<file path="config.mk">
export PLATFORM = ihp-sg13g2
export DESIGN_NAME = alu_power_sched
export DESIGN_NICKNAME = d
export VERILOG_FILES = /design/src/rtl/alu_power_sched.sv
export SDC_FILE = /design/constraint.sdc
export NUM_CORES = 1
export LEC_CHECK = 0
export ABC_AREA = 1
export BUFFER_PORTS_ARGS = -buffer_cell sg13g2_buf_4
export CORE_ASPECT_RATIO = 1.2
export CORE_UTILIZATION = 45
export CTS_BUF_LIST = sg13g2_buf_4
export DETAILED_ROUTE_END_ITERATION = 12
export PLACE_DENSITY = 0.7
export SKIP_LAST_GASP = 1
export SLEW_MARGIN = 30
export SYNTH_ARGS = -nofsm -noshare
export SYNTH_HDL_FRONTEND = slang
export SYNTH_SLANG_ARGS = --single-unit
</file>
<file path="constraint.sdc">
create_clock -name clk -period 2.61 [get_ports clk]
set_input_delay 0.3915 -clock clk [delete_from_list [all_inputs] [get_ports clk]]
set_output_delay 0.3915 -clock clk [all_outputs]
set_load 0.02 [all_outputs]
</file>
<file path="src/rtl/alu_power_sched.sv">
// Front-end controller for the power-gated 4-bit ALU domain: round-robin
// request arbitration, tagged result return and power-domain sequencing.
module alu_power_sched #(
  parameter int unsigned NUM_REQ     = 4,
  parameter int unsigned IDLE_CYCLES = 5,
  parameter int unsigned WAKE_CYCLES = 3,
  parameter int unsigned ISO_CYCLES  = 1
) (
  input  logic                       clk,
  input  logic                       reset,
  input  logic [NUM_REQ-1:0]         req_valid,
  output logic [NUM_REQ-1:0]         req_ready,
  input  logic [4*NUM_REQ-1:0]       req_a,
  input  logic [4*NUM_REQ-1:0]       req_b,
  input  logic [3*NUM_REQ-1:0]       req_op,
  output logic [3:0]                 alu_a,
  output logic [3:0]                 alu_b,
  output logic [2:0]                 alu_op,
  input  logic [3:0]                 alu_result,
  output logic                       rsp_valid,
  output logic [$clog2(NUM_REQ)-1:0] rsp_id,
  output logic [3:0]                 rsp_data,
  output logic                       pwr_en,
  output logic                       iso_en,
  output logic                       clk_en,
  output logic [1:0]                 state
);

  localparam int unsigned ID_W   = $clog2(NUM_REQ);
  localparam int unsigned IDLE_W = $clog2(IDLE_CYCLES + 1);
  localparam int unsigned T_MAX  = (WAKE_CYCLES > ISO_CYCLES) ? WAKE_CYCLES : ISO_CYCLES;
  localparam int unsigned T_W    = $clog2(T_MAX + 1);

  typedef enum logic [1:0] {
    OFF  = 2'd0,
    WAKE = 2'd1,
    RUN  = 2'd2,
    ISO  = 2'd3
  } state_t;

  state_t              state_q, state_d;
  logic [T_W-1:0]      timer_q, timer_d;
  logic [IDLE_W-1:0]   idle_q, idle_d;
  logic [ID_W-1:0]     ptr_q;
  logic                inflight_q;
  logic [ID_W-1:0]     inflight_id_q;

  logic                any_valid;
  logic                found;
  logic                accept;
  logic [ID_W-1:0]     gnt_idx;
  logic [ID_W:0]       sum;
  logic [ID_W-1:0]     cand;
  logic [3:0]          sel_a, sel_b;
  logic [2:0]          sel_op;
  logic                pwr_d, iso_d, clk_d;

  assign any_valid = |req_valid;
  assign state     = state_q;

  // Round-robin search upward from ptr+1 with wrap-around
  always_comb begin
    found   = 1'b0;
    gnt_idx = '0;
    sum     = '0;
    cand    = '0;
    for (int unsigned k = 1; k <= NUM_REQ; k++) begin
      sum = {1'b0, ptr_q} + (ID_W+1)'(k);
      if (sum >= (ID_W+1)'(NUM_REQ)) sum = sum - (ID_W+1)'(NUM_REQ);
      cand = ID_W'(sum);
      if (!found && req_valid[cand]) begin
        found   = 1'b1;
        gnt_idx = cand;
      end
    end
  end

  assign accept = (state_q == RUN) && found;

  always_comb begin
    req_ready = '0;
    if (accept) req_ready[gnt_idx] = 1'b1;
  end

  // Operand mux for the granted requester
  always_comb begin
    sel_a  = '0;
    sel_b  = '0;
    sel_op = '0;
    for (int unsigned i = 0; i < NUM_REQ; i++) begin
      if (ID_W'(i) == gnt_idx) begin
        sel_a  = req_a[i*4 +: 4];
        sel_b  = req_b[i*4 +: 4];
        sel_op = req_op[i*3 +: 3];
      end
    end
  end

  // Power sequencing next-state and registered domain controls
  always_comb begin
    state_d = state_q;
    timer_d = timer_q;
    pwr_d   = 1'b0;
    iso_d   = 1'b1;
    clk_d   = 1'b0;
    case (state_q)
      OFF: begin
        if (any_valid) begin
          state_d = WAKE;
          timer_d = '0;
        end
      end
      WAKE: begin
        if (timer_q == T_W'(WAKE_CYCLES - 1)) begin
          state_d = RUN;
          timer_d = '0;
        end else begin
          timer_d = timer_q + T_W'(1);
        end
      end
      RUN: begin
        if ((idle_q == IDLE_W'(IDLE_CYCLES)) && !any_valid && !inflight_q) begin
          state_d = ISO;
          timer_d = '0;
        end
      end
      ISO: begin
        if (any_valid) begin
          state_d = RUN;
          timer_d = '0;
        end else if (timer_q == T_W'(ISO_CYCLES - 1)) begin
          state_d = OFF;
          timer_d = '0;
        end else begin
          timer_d = timer_q + T_W'(1);
        end
      end
      default: state_d = OFF;
    endcase
    case (state_d)
      WAKE:    begin pwr_d = 1'b1; iso_d = 1'b1; clk_d = 1'b0; end
      RUN:     begin pwr_d = 1'b1; iso_d = 1'b0; clk_d = 1'b1; end
      ISO:     begin pwr_d = 1'b1; iso_d = 1'b1; clk_d = 1'b0; end
      default: begin pwr_d = 1'b0; iso_d = 1'b1; clk_d = 1'b0; end
    endcase
  end

  // Idle counter: only true idle RUN cycles count, saturating
  always_comb begin
    idle_d = idle_q;
    if ((state_q != RUN) || accept) begin
      idle_d = '0;
    end else if (!inflight_q && (idle_q != IDLE_W'(IDLE_CYCLES))) begin
      idle_d = idle_q + IDLE_W'(1);
    end
  end

  always_ff @(posedge clk or posedge reset) begin
    if (reset) begin
      state_q <= OFF;
      timer_q <= '0;
      idle_q  <= '0;
      pwr_en  <= 1'b0;
      iso_en  <= 1'b1;
      clk_en  <= 1'b0;
    end else begin
      state_q <= state_d;
      timer_q <= timer_d;
      idle_q  <= idle_d;
      pwr_en  <= pwr_d;
      iso_en  <= iso_d;
      clk_en  <= clk_d;
    end
  end

  // Issue stage and one-cycle-later result capture
  always_ff @(posedge clk or posedge reset) begin
    if (reset) begin
      ptr_q         <= ID_W'(NUM_REQ - 1);
      inflight_q    <= 1'b0;
      inflight_id_q <= '0;
      alu_a         <= '0;
      alu_b         <= '0;
      alu_op        <= '0;
      rsp_valid     <= 1'b0;
      rsp_id        <= '0;
      rsp_data      <= '0;
    end else begin
      inflight_q <= accept;
      rsp_valid  <= inflight_q;
      if (accept) begin
        ptr_q         <= gnt_idx;
        inflight_id_q <= gnt_idx;
        alu_a         <= sel_a;
        alu_b         <= sel_b;
        alu_op        <= sel_op;
      end
      if (inflight_q) begin
        rsp_id   <= inflight_id_q;
        rsp_data <= alu_result;
      end
    end
  end

endmodule

</file>
==> results of run 1 <==
## metrics by stage
step	cell area, um^2	hold slack, ns	setup WS, ns	std cells
finish	5040	0.305	0.415	373
global route	5040	0.332	0.241	373
CTS	5040	0.313	0.422	373
detailed placement	4870	0.294	0.672	357
global placement	4870	0.291	0.690	357
floorplan	3740	0.201	0.960	268
## routing by layer
metal,vias to the layer above,track usage,part of all wire
Metal1,1097,-,-
Metal2,837,0.188,0.57
Metal3,38,0.102,0.41
Metal4,0,0,0.022
Metal5,-,0,0
## layout make-up
type	count	area [um^2]	share of cell area
Multi-Input combinational cell	202	1810	0.360
Sequential cell	33	1620	0.321
Timing Repair Buffer	99	1300	0.258
Inverter	23	142	0.0281
Clock buffer	9	131	0.0259
Clock inverter	7	38.1	0.00756
## power by group through the flow
stage / clock network (W) / logic (W) / registers, W
after floorplan: 0 / 0.00102 / 0.00115
after global placement: 0 / 0.00148 / 0.00108
after detailed placement: 0 / 0.00148 / 0.00109
after CTS: 0.000257 / 0.00149 / 0.00108
after global routing: 0.000282 / 0.00165 / 0.00110
final: 0.000248 / 0.00148 / 0.00108
## synth_stat cells (3+ instances only)
| cell | n |
|---|---|
| mux2_1 | 4 |
| buf_2 | 3 |
| dfrbpq_1 | 33 |
| nand3_1 | 43 |
| nor2_1 | 44 |
| nand2b_1 | 8 |
| xor2_1 | 3 |
| nor2_2 | 9 |
| nand2_1 | 30 |
| a22oi_1 | 3 |
| buf_4 | 3 |
| inv_1 | 20 |
| nor2b_1 | 23 |
| nand2_2 | 7 |
| nor3_1 | 7 |
| o21ai_1 | 4 |
| a21oi_1 | 10 |
## placed cells by master, fill, tap and decap left out, drive strengths merged, types with 7 or more instances in the layout
cell	n
buf	108
dfrbpq	33
nor2b	24
nor3	7
nand2b	8
a21oi	10
nand3	43
nand2	37
nor2	53
inv	30
## sequential cells by signal (all words and copies together) (netlist names), 2 cells and up
register	count
alu_a	4
alu_b	4
alu_op	3
idle_q	3
inflight_id_q	2
ptr_q	2
rsp_data	4
rsp_id	2
state	2
timer_q	2
## critical path, stage by stage (launching register included)
cell and delay (ns):
dfrbpq_1 0.21, buf_1 0.23, nand2_1 0.14, nand2_2 0.08, nand2_2 0.06, nand2_2 0.05
nand2_1 0.07, nor2b_1 0.08, nor2b_1 0.26, nand2_1 0.18, nor2_1 0.09, buf_4 0.12
## path summary, 6_finish.rpt
check | from | slack [ns] | end
setup / recovery | ptr_q[0] | 0.42 | req_ready[1]
hold / removal | inflight_id_q[0] | 0.30 | rsp_id[0]
setup reg to reg | ptr_q[0] | 0.76 | alu_b[0]
hold reg to reg | inflight_id_q[0] | 0.30 | rsp_id[0]
min in group asynchronous | reset | 0.47 | inflight_q
max in group asynchronous | reset | 1.62 | alu_a[3]
## kinds of logic (layout without fill, tap and decap cells)
group	count (synthesis)	after routing	synth area share
mux	4	4	0.0194
buf+inv	33	138	0.0835
xor+xnor	4	4	0.0155
compound gates	19	19	0.0495
flops	33	33	0.432
simple gates	175	175	0.400
==> results.cfg, run 1 <==
[detailed_routing]
wl_metal4_um = 172
post-route-drc-count = 0
routed_via_density = 5.29
wl_metal3_mm = 3.22
post_drt_wl_per_cell_um = 20.9
vias = 1972
drtIter0Drc = 124
drtPass1Iterations = 4
wl_metal2_mm = 4.42
postRouteAntennaNets = 0
wirelength_mm = 7.81

[timing]
max_freq_ghz = 0.456
finalHoldViolations = 0
worstMarginPinSlew_ns = 0.329
finalSetupViolations = 0
post-route-period-util = 0.841
drv_fanout = 0
setup_tns_ns = 0
slew_violations = 0
maxSlewHeadroom = 0.869
rsz0062_at_grt = false
period_minus_slack_ns = 2.19
finClkSkew_ns = 0.00256

[clock_tree]
clkSlewWorstSetupHoldPaths_ns = 0.04
cts_buffer_depth = 2
clock-root-buffer = buf_4
postCtsResizedCells = 0
cts.sink_count = 33
cts_tree = done
postCtsSetupBuffers = 0
cts_made_buffers = 9
insertion_delay_ns = 0.21
cts_hold_buf = 0
cts.htree.levels = 3

[setup_path]
start_kind = flop
cp.required_ns = 2.22
worst-path-max-fanout = 7
endpoint_kind = output pin
ff2ff_path_depth = 15
path_class = flop to output pin
cp.arrival_ns = 1.80

[synthesis]
synth_top_cell_by_area = dfrbpq_1
synth-main-ff-cell = dfrbpq_1
synth_warnings = 1
synthesis.nets = 322
yosys.cell_types.count = 28
synth-seq-cells = 33
netlist_area_um2 = 3740
ys_top_cells_by_area = dfrbpq_1 (43%), nand3_1 (10%), nor2_1 (8.5%), nand2_1 (5.8%), nor2b_1 (5.6%)
postSynthAreaPerCell_um2 = 14.0
synth_top_area_share = 0.432
yosysSeqAreaShare = 0.432
syn_inst = 268

[layout]
finalNetCount = 422
antenna_cells = 0
syn2layout_area_growth_pct = 34.7
n_fill_cell = 470
final_util = 0.621
drive_gt1_frac = 0.292

[pwr]
max-vdd-ir-drop_v = 0.0128
swShare = 0.372
power_w = 0.00281
leakage_nw = 221
p_sw_w = 0.00104
p_seq_frac = 0.384
clock_power_share = 0.088
intPower_w = 0.00176
p_comb_frac = 0.527
powerDensity_nw_per_um2 = 558

[placement]
gp_congestion = 0.546
place_hpwl_mm = 6.66
io_buffers = 80

[flow_run]
maxCapViolCount = 0

[floorplan]
start_util = 0.461
io_pins = 81
core_um2 = 8110
num_rows = 26
die_w_um = 118
tap_cells = 0
dieArea_um2 = 15900
die_y_um = 135

[worst_hold_path]
hold_depth = 2
min_path_type = flop to flop

[global_route]
grt_max_degree = 9
antenna_found_initial = 0
grt_pass1_wl_mm = 12.4
track_usage = 0.0696
grt_overflow = 0
grt_pass1_vias = 2024

[run_status]
outcome = finished, final reports clean
Power figures use the tool's default switching activity.
==> run 2, diff against run 1 <==
- PLACE_DENSITY: 0.7 -> 0.73
- clock period: 2.61 -> 2 ns (I/O delays scaled with it)
==> run 2 against run 1 <==
  * Clock power up 36%
  * Critical path depth decreased by 1
  * First-iteration DRC count down 11%
  * Non-clock buffer count rose by 7
  * Sequential power rose by 31%
  * Via count is 0.66% lower
  * Count of clock-buffer cells in the layout stayed put
  * Setup slack worse by 0.23 ns
  * Cell count rose by 1.9%
  * Register-to-register slack worse by 0.40 ns
  * Sequential cell count stayed put
  * Global-route usage up 0.40 points
==> results.cfg, run 2 (same netlist as run 1, synthesis figures left out) <==
[pwr]
swShare = 0.370
powerDensity_nw_per_um2 = 730
max-vdd-ir-drop_v = 0.00597
p_sw_w = 0.00138
leakage_nw = 217
p_comb_frac = 0.529
p_seq_frac = 0.380
intPower_w = 0.00235
clock_power_share = 0.090

[timing]
rsz0062_at_grt = false
maxSlewHeadroom = 0.912
post-route-period-util = 0.906
holdWs_ns = 0.277
setup_tns_ns = 0
worstMarginPinSlew_ns = 0.221
finalSetupViolations = 0
finClkSkew_ns = 0.00559
max_freq_ghz = 0.552
period_minus_slack_ns = 1.81
slew_violations = 0
finalHoldViolations = 0
setup_slack_ns = 0.188
drv_fanout = 0

[setup_path]
r2r-start = ptr_q[0]
cp.arrival_ns = 1.51
cp.required_ns = 1.70
timing.rr.end = alu_op[1]
path_class = flop to output pin
worst-path-max-fanout = 7
start_kind = flop
endpoint_kind = output pin
ff2ff_path_depth = 14
r2r_slack_ns = 0.36

[detailed_routing]
routed_via_density = 5.16
drtPass1Iterations = 4
post_drt_wl_per_cell_um = 21.5
wirelength_mm = 8.17
postRouteAntennaNets = 0
drtIter0Drc = 110
vias = 1959
post-route-drc-count = 0

[clock_tree]
cts_made_buffers = 9
clock-root-buffer = buf_4
cts_hold_buf = 0
cts_buffer_depth = 2
cts_tree = done
insertion_delay_ns = 0.22
clkSlewWorstSetupHoldPaths_ns = 0.04
cts.htree.levels = 3
cts.sink_count = 33

[layout]
drive_gt1_frac = 0.297
final_cells = 380
finalNetCount = 429
final_cell_mix = buf_4 (90), nor2_1 (44), nand3_1 (43)
antenna_cells = 0
reg.largest.list = alu_a: 4 flops, alu_b: 4 flops, rsp_data: 4 flops
n_fill_cell = 467
multiInputGateArea_um2 = 1810
syn2layout_area_growth_pct = 36.4
final-seq-area_um2 = 1620
final_common_cell = buf_4

[worst_hold_path]
min_path_type = input pin to flop
holdPathEnd = rsp_data[0]
hp-start = alu_result[0]
hold_depth = 2

[floorplan]
core_um2 = 8110
start_util = 0.461
die_w_um = 118
tap_cells = 0
num_rows = 26
dieArea_um2 = 15900
io_pins = 81
die_y_um = 135

[global_route]
antenna_found_initial = 0
grtUsagemetal2 = 0.198
grt_max_degree = 9
grt_pass1_wl_mm = 12.9
grtUsagemetal3 = 0.108
grt_overflow = 0
track_usage = 0.0736
busiest_layer = Metal2
grt_pass1_vias = 2054
use_metal4 = 0

[flow_run]
maxCapViolCount = 0

[run_status]
outcome = finished, final reports clean

[placement]
io_buffers = 80
gp_congestion = 0.569
pre_cts_ws_ns = 0.244
place_inst = 361
place_hpwl_mm = 6.90
run 2: stage by stage:
step / util / power (W) / area (um^2)
finish: 0.629 / 0.00373 / 5100
detailed placement: 0.604 / 0.00338 / 4900
global route: 0.629 / 0.00403 / 5100
CTS: 0.625 / 0.00373 / 5070
global placement: 0.604 / 0.00334 / 4900
floorplan: - / 0.00283 / 3740
run 2: how the worst max path moves through the flow:
stage                  from            to  cells past startpoint
2_1_floorplan  req_valid[2]  req_ready[3]                      9
3_3_place_gp       ptr_q[0]  req_ready[0]                     11
3_5_place_dp       ptr_q[0]  req_ready[0]                     11
4_1_cts            ptr_q[0]  req_ready[0]                     11
5_1_grt            ptr_q[0]  req_ready[2]                     10
6_report           ptr_q[0]  req_ready[2]                     10
run 2: cell type report:
type / count / area share
Sequential cell: 33 / 0.317
Clock inverter: 7 / 0.00747
Multi-Input combinational cell: 202 / 0.356
Inverter: 23 / 0.0277
Timing Repair Buffer: 106 / 0.266
Clock buffer: 9 / 0.0256
run 2: power by group through the flow:
stage          Combinational [W]  Clock (W)  Sequential [W]
3_3_place_gp             0.00191          0         0.00142
4_1_cts                  0.00195   0.000351         0.00143
3_5_place_dp             0.00194          0         0.00143
6_report                 0.00197   0.000337         0.00142
2_1_floorplan            0.00133          0         0.00150
5_1_grt                  0.00220   0.000385         0.00144
run 2: what timing repair did:
item / in CTS / in global routing
setup endpoints to repair: 2 / 3
resized for setup: 1 / 1
gates cloned: 0 / 0
setup buffers: 0 / 3
run 2: routing by layer:
| metal | routed length, um | up-vias |
|---|---|---|
| Metal1 | - | 1112 |
| Metal2 | 4730 | 833 |
| Metal3 | 3390 | 14 |
| Metal4 | 50 | 0 |
| Metal5 | 0 | - |
run 2: critical path, cell delays in order (launching register included):
cell and delay [ns]:
dfrbpq_2 0.23, buf_1 0.12, xor2_1 0.16, nor2_2 0.07, nor3_1 0.09, nand2_1 0.11, nand2_2 0.10, buf_1 0.13
nand2_1 0.08, nor2_1 0.07, buf_4 0.12
==> run 3, diff against run 2 <==
--- a/config.mk
+++ b/config.mk
@@ -10,6 +10,6 @@
 export CORE_ASPECT_RATIO = 1.2
-export CORE_UTILIZATION = 45
+export CORE_UTILIZATION = 48
 export CTS_BUF_LIST = sg13g2_buf_4
 export DETAILED_ROUTE_END_ITERATION = 12
-export PLACE_DENSITY = 0.73
+export PLACE_DENSITY = 0.77
 export SKIP_LAST_GASP = 1
==> constraint.sdc (replaced) <==
create_clock -name clk -period 2 [get_ports clk]
set_input_delay 0.2 -clock clk [delete_from_list [all_inputs] [get_ports clk]]
set_output_delay 0.2 -clock clk [all_outputs]
set_load 0.02 [all_outputs]
==> run 3 against run 2 <==
  * Combinational power is 4% lower
  * Count of clock-buffer cells in the layout stayed put
  * Die area is 4.5% lower
  * Clock skew is 0.0025 ns higher
  * Non-clock buffer count is 5 lower
  * Critical path depth stayed put
  * Setup slack worse by 0.010 ns
  * Design area is 0.96% lower
  * Register-to-register slack worse by 0.06 ns
  * Largest power group unchanged
  * Sequential power hardly changed
  * Sequential cell count stayed put
  * First-iteration DRC count is 21% higher
==> results.cfg, run 3 (same netlist as run 1, synthesis figures left out) <==
[setup_path]
path_delay_family = simple AND/OR/NAND/NOR gates
cp.arrival_ns = 1.62
cpPeakStageDelay_ns = 0.26
crit_path_cell_trace = buf_1 > xor2_1 > nor2_2 > nor3_1 > nand2_1 > nand2_2 > buf_1 > nand2_1 > nor2_1 > buf_4
worst-path-max-fanout = 7
start_kind = flop
cp_slowest_cell = dfrbpq_2
cp.required_ns = 1.80
path_class = flop to output pin
path_buf_inv = 3
endpoint_kind = output pin

[layout]
n_fill_cell = 403
final-seq-area_um2 = 1620
final_common_cell = buf_4
reg.largest.list = alu_a: 4 flops, alu_b: 4 flops, rsp_data: 4 flops
final_cells = 375
multiInputGateArea_um2 = 1810
final_cell_mix = buf_4 (89), nor2_1 (44), nand3_1 (43)
drive_gt1_frac = 0.293
syn2layout_area_growth_pct = 35.1
antenna_cells = 0
finalNetCount = 424

[placement]
gp_congestion = 0.561
place_hpwl_mm = 6.60
io_buffers = 80
pre_cts_ws_ns = 0.250
place_inst = 359

[detailed_routing]
drtIter0Drc = 133
vias = 1959
wirelength_mm = 7.80
drtPass1Iterations = 4
post-route-drc-count = 0
post_drt_wl_per_cell_um = 20.8
postRouteAntennaNets = 0
routed_via_density = 5.22

[global_route]
antenna_found_initial = 0
grt_pass1_vias = 2035
grt_max_degree = 9
grt_overflow = 0
track_usage = 0.0738
grt_pass1_wl_mm = 12.5

[clock_tree]
cts_hold_buf = 0
cts.sink_count = 33
cts_tree = done
cts_buffer_depth = 2
insertion_delay_ns = 0.22
cts.htree.levels = 3
cts_made_buffers = 9
clock-root-buffer = buf_4
clkSlewWorstSetupHoldPaths_ns = 0.04
postCtsSetupBuffers = 0

[timing]
finalSetupViolations = 0
max_freq_ghz = 0.549
holdWs_ns = 0.175
maxSlewHeadroom = 0.899
period_minus_slack_ns = 1.82
drv_fanout = 0
worstMarginPinSlew_ns = 0.253
finalHoldViolations = 0
slew_violations = 0
finClkSkew_ns = 0.00807
post-route-period-util = 0.911
setup_tns_ns = 0
rsz0062_at_grt = false
setup_slack_ns = 0.178

[floorplan]
die_w_um = 116
core_um2 = 7580
dieArea_um2 = 15200
tap_cells = 0
start_util = 0.494
num_rows = 25
die_y_um = 132
io_pins = 81

[flow_run]
maxCapViolCount = 0

[pwr]
powerDensity_nw_per_um2 = 723
leakage_nw = 190
max-vdd-ir-drop_v = 0.0148
power_w = 0.00365

[worst_hold_path]
min_path_type = input pin to flop

[run_status]
outcome = finished, final reports clean
run 3: cell count changes in the layout (fill, tap and decap cells not counted):
cell / delta
buf_1: -3
buf_2: -1
buf_4: -1
nor2b_1: +1
nor2b_2: -1
run 3: final timing paths:
kind                                  startpoint  slack [ns]  depth (start not counted)               end
worst max register to register          ptr_q[0]        0.30                         13         alu_op[0]
min in group asynchronous                  reset        0.27                          2          alu_b[2]
max in group asynchronous                  reset        1.24                          4          state[1]
worst max-delay path                    ptr_q[0]        0.18                         10      req_ready[0]
worst min register to register  inflight_id_q[1]        0.30                          2  inflight_id_q[1]
worst min-delay path               alu_result[1]        0.18                          2       rsp_data[1]
run 3: metal layers:
layer | vias to the layer above | track usage | part of all wire | wire (um)
Metal1 | 1101 | - | - | -
Metal3 | 40 | 0.108 | 0.42 | 3300
Metal2 | 818 | 0.200 | 0.56 | 4340
Metal5 | - | 0 | 0 | 0
Metal4 | 0 | 0 | 0.021 | 160
run 3: layout make-up:
| type | instances | area share |
|---|---|---|
| Multi-Input combinational cell | 202 | 0.358 |
| Clock buffer | 9 | 0.0259 |
| Inverter | 23 | 0.0280 |
| Sequential cell | 33 | 0.320 |
| Clock inverter | 7 | 0.00754 |
| Timing Repair Buffer | 101 | 0.260 |
run 3: through the flow:
| stage | area, um^2 | util |
|---|---|---|
| final | 5050 | 0.667 |
| after global routing | 5050 | 0.667 |
| after detailed placement | 4880 | 0.645 |
| after floorplan | 3740 | - |
| after CTS | 5050 | 0.667 |
| after global placement | 4880 | 0.645 |
run 3: worst register-to-register path, stage delays in order, from the launching register on:
cell and delay (ns):
dfrbpq_2 0.26, buf_1 0.14, xor2_1 0.11, nor2_2 0.10, nor2_1 0.05, nor2_1 0.08
nand2_1 0.08, nor2b_2 0.15, buf_1 0.20, buf_1 0.17, nand3_1 0.10, nand3_1 0.06
nor2b_1 0.04, nor2_1 0.05
run 3: report_power, final:
| part | switching (W) | internal [W] | total (W) |
|---|---|---|---|
| combinational | 0.00106 | 0.000838 | 0.00190 |
| clock | 0.000158 | 0.000175 | 0.000333 |
| sequential | 0.000124 | 0.00129 | 0.00142 |
run 3: what timing repair did:
action	in CTS	in global routing
hold endpoints to repair	0	0
resized for setup	0	1
setup endpoints to repair	0	3
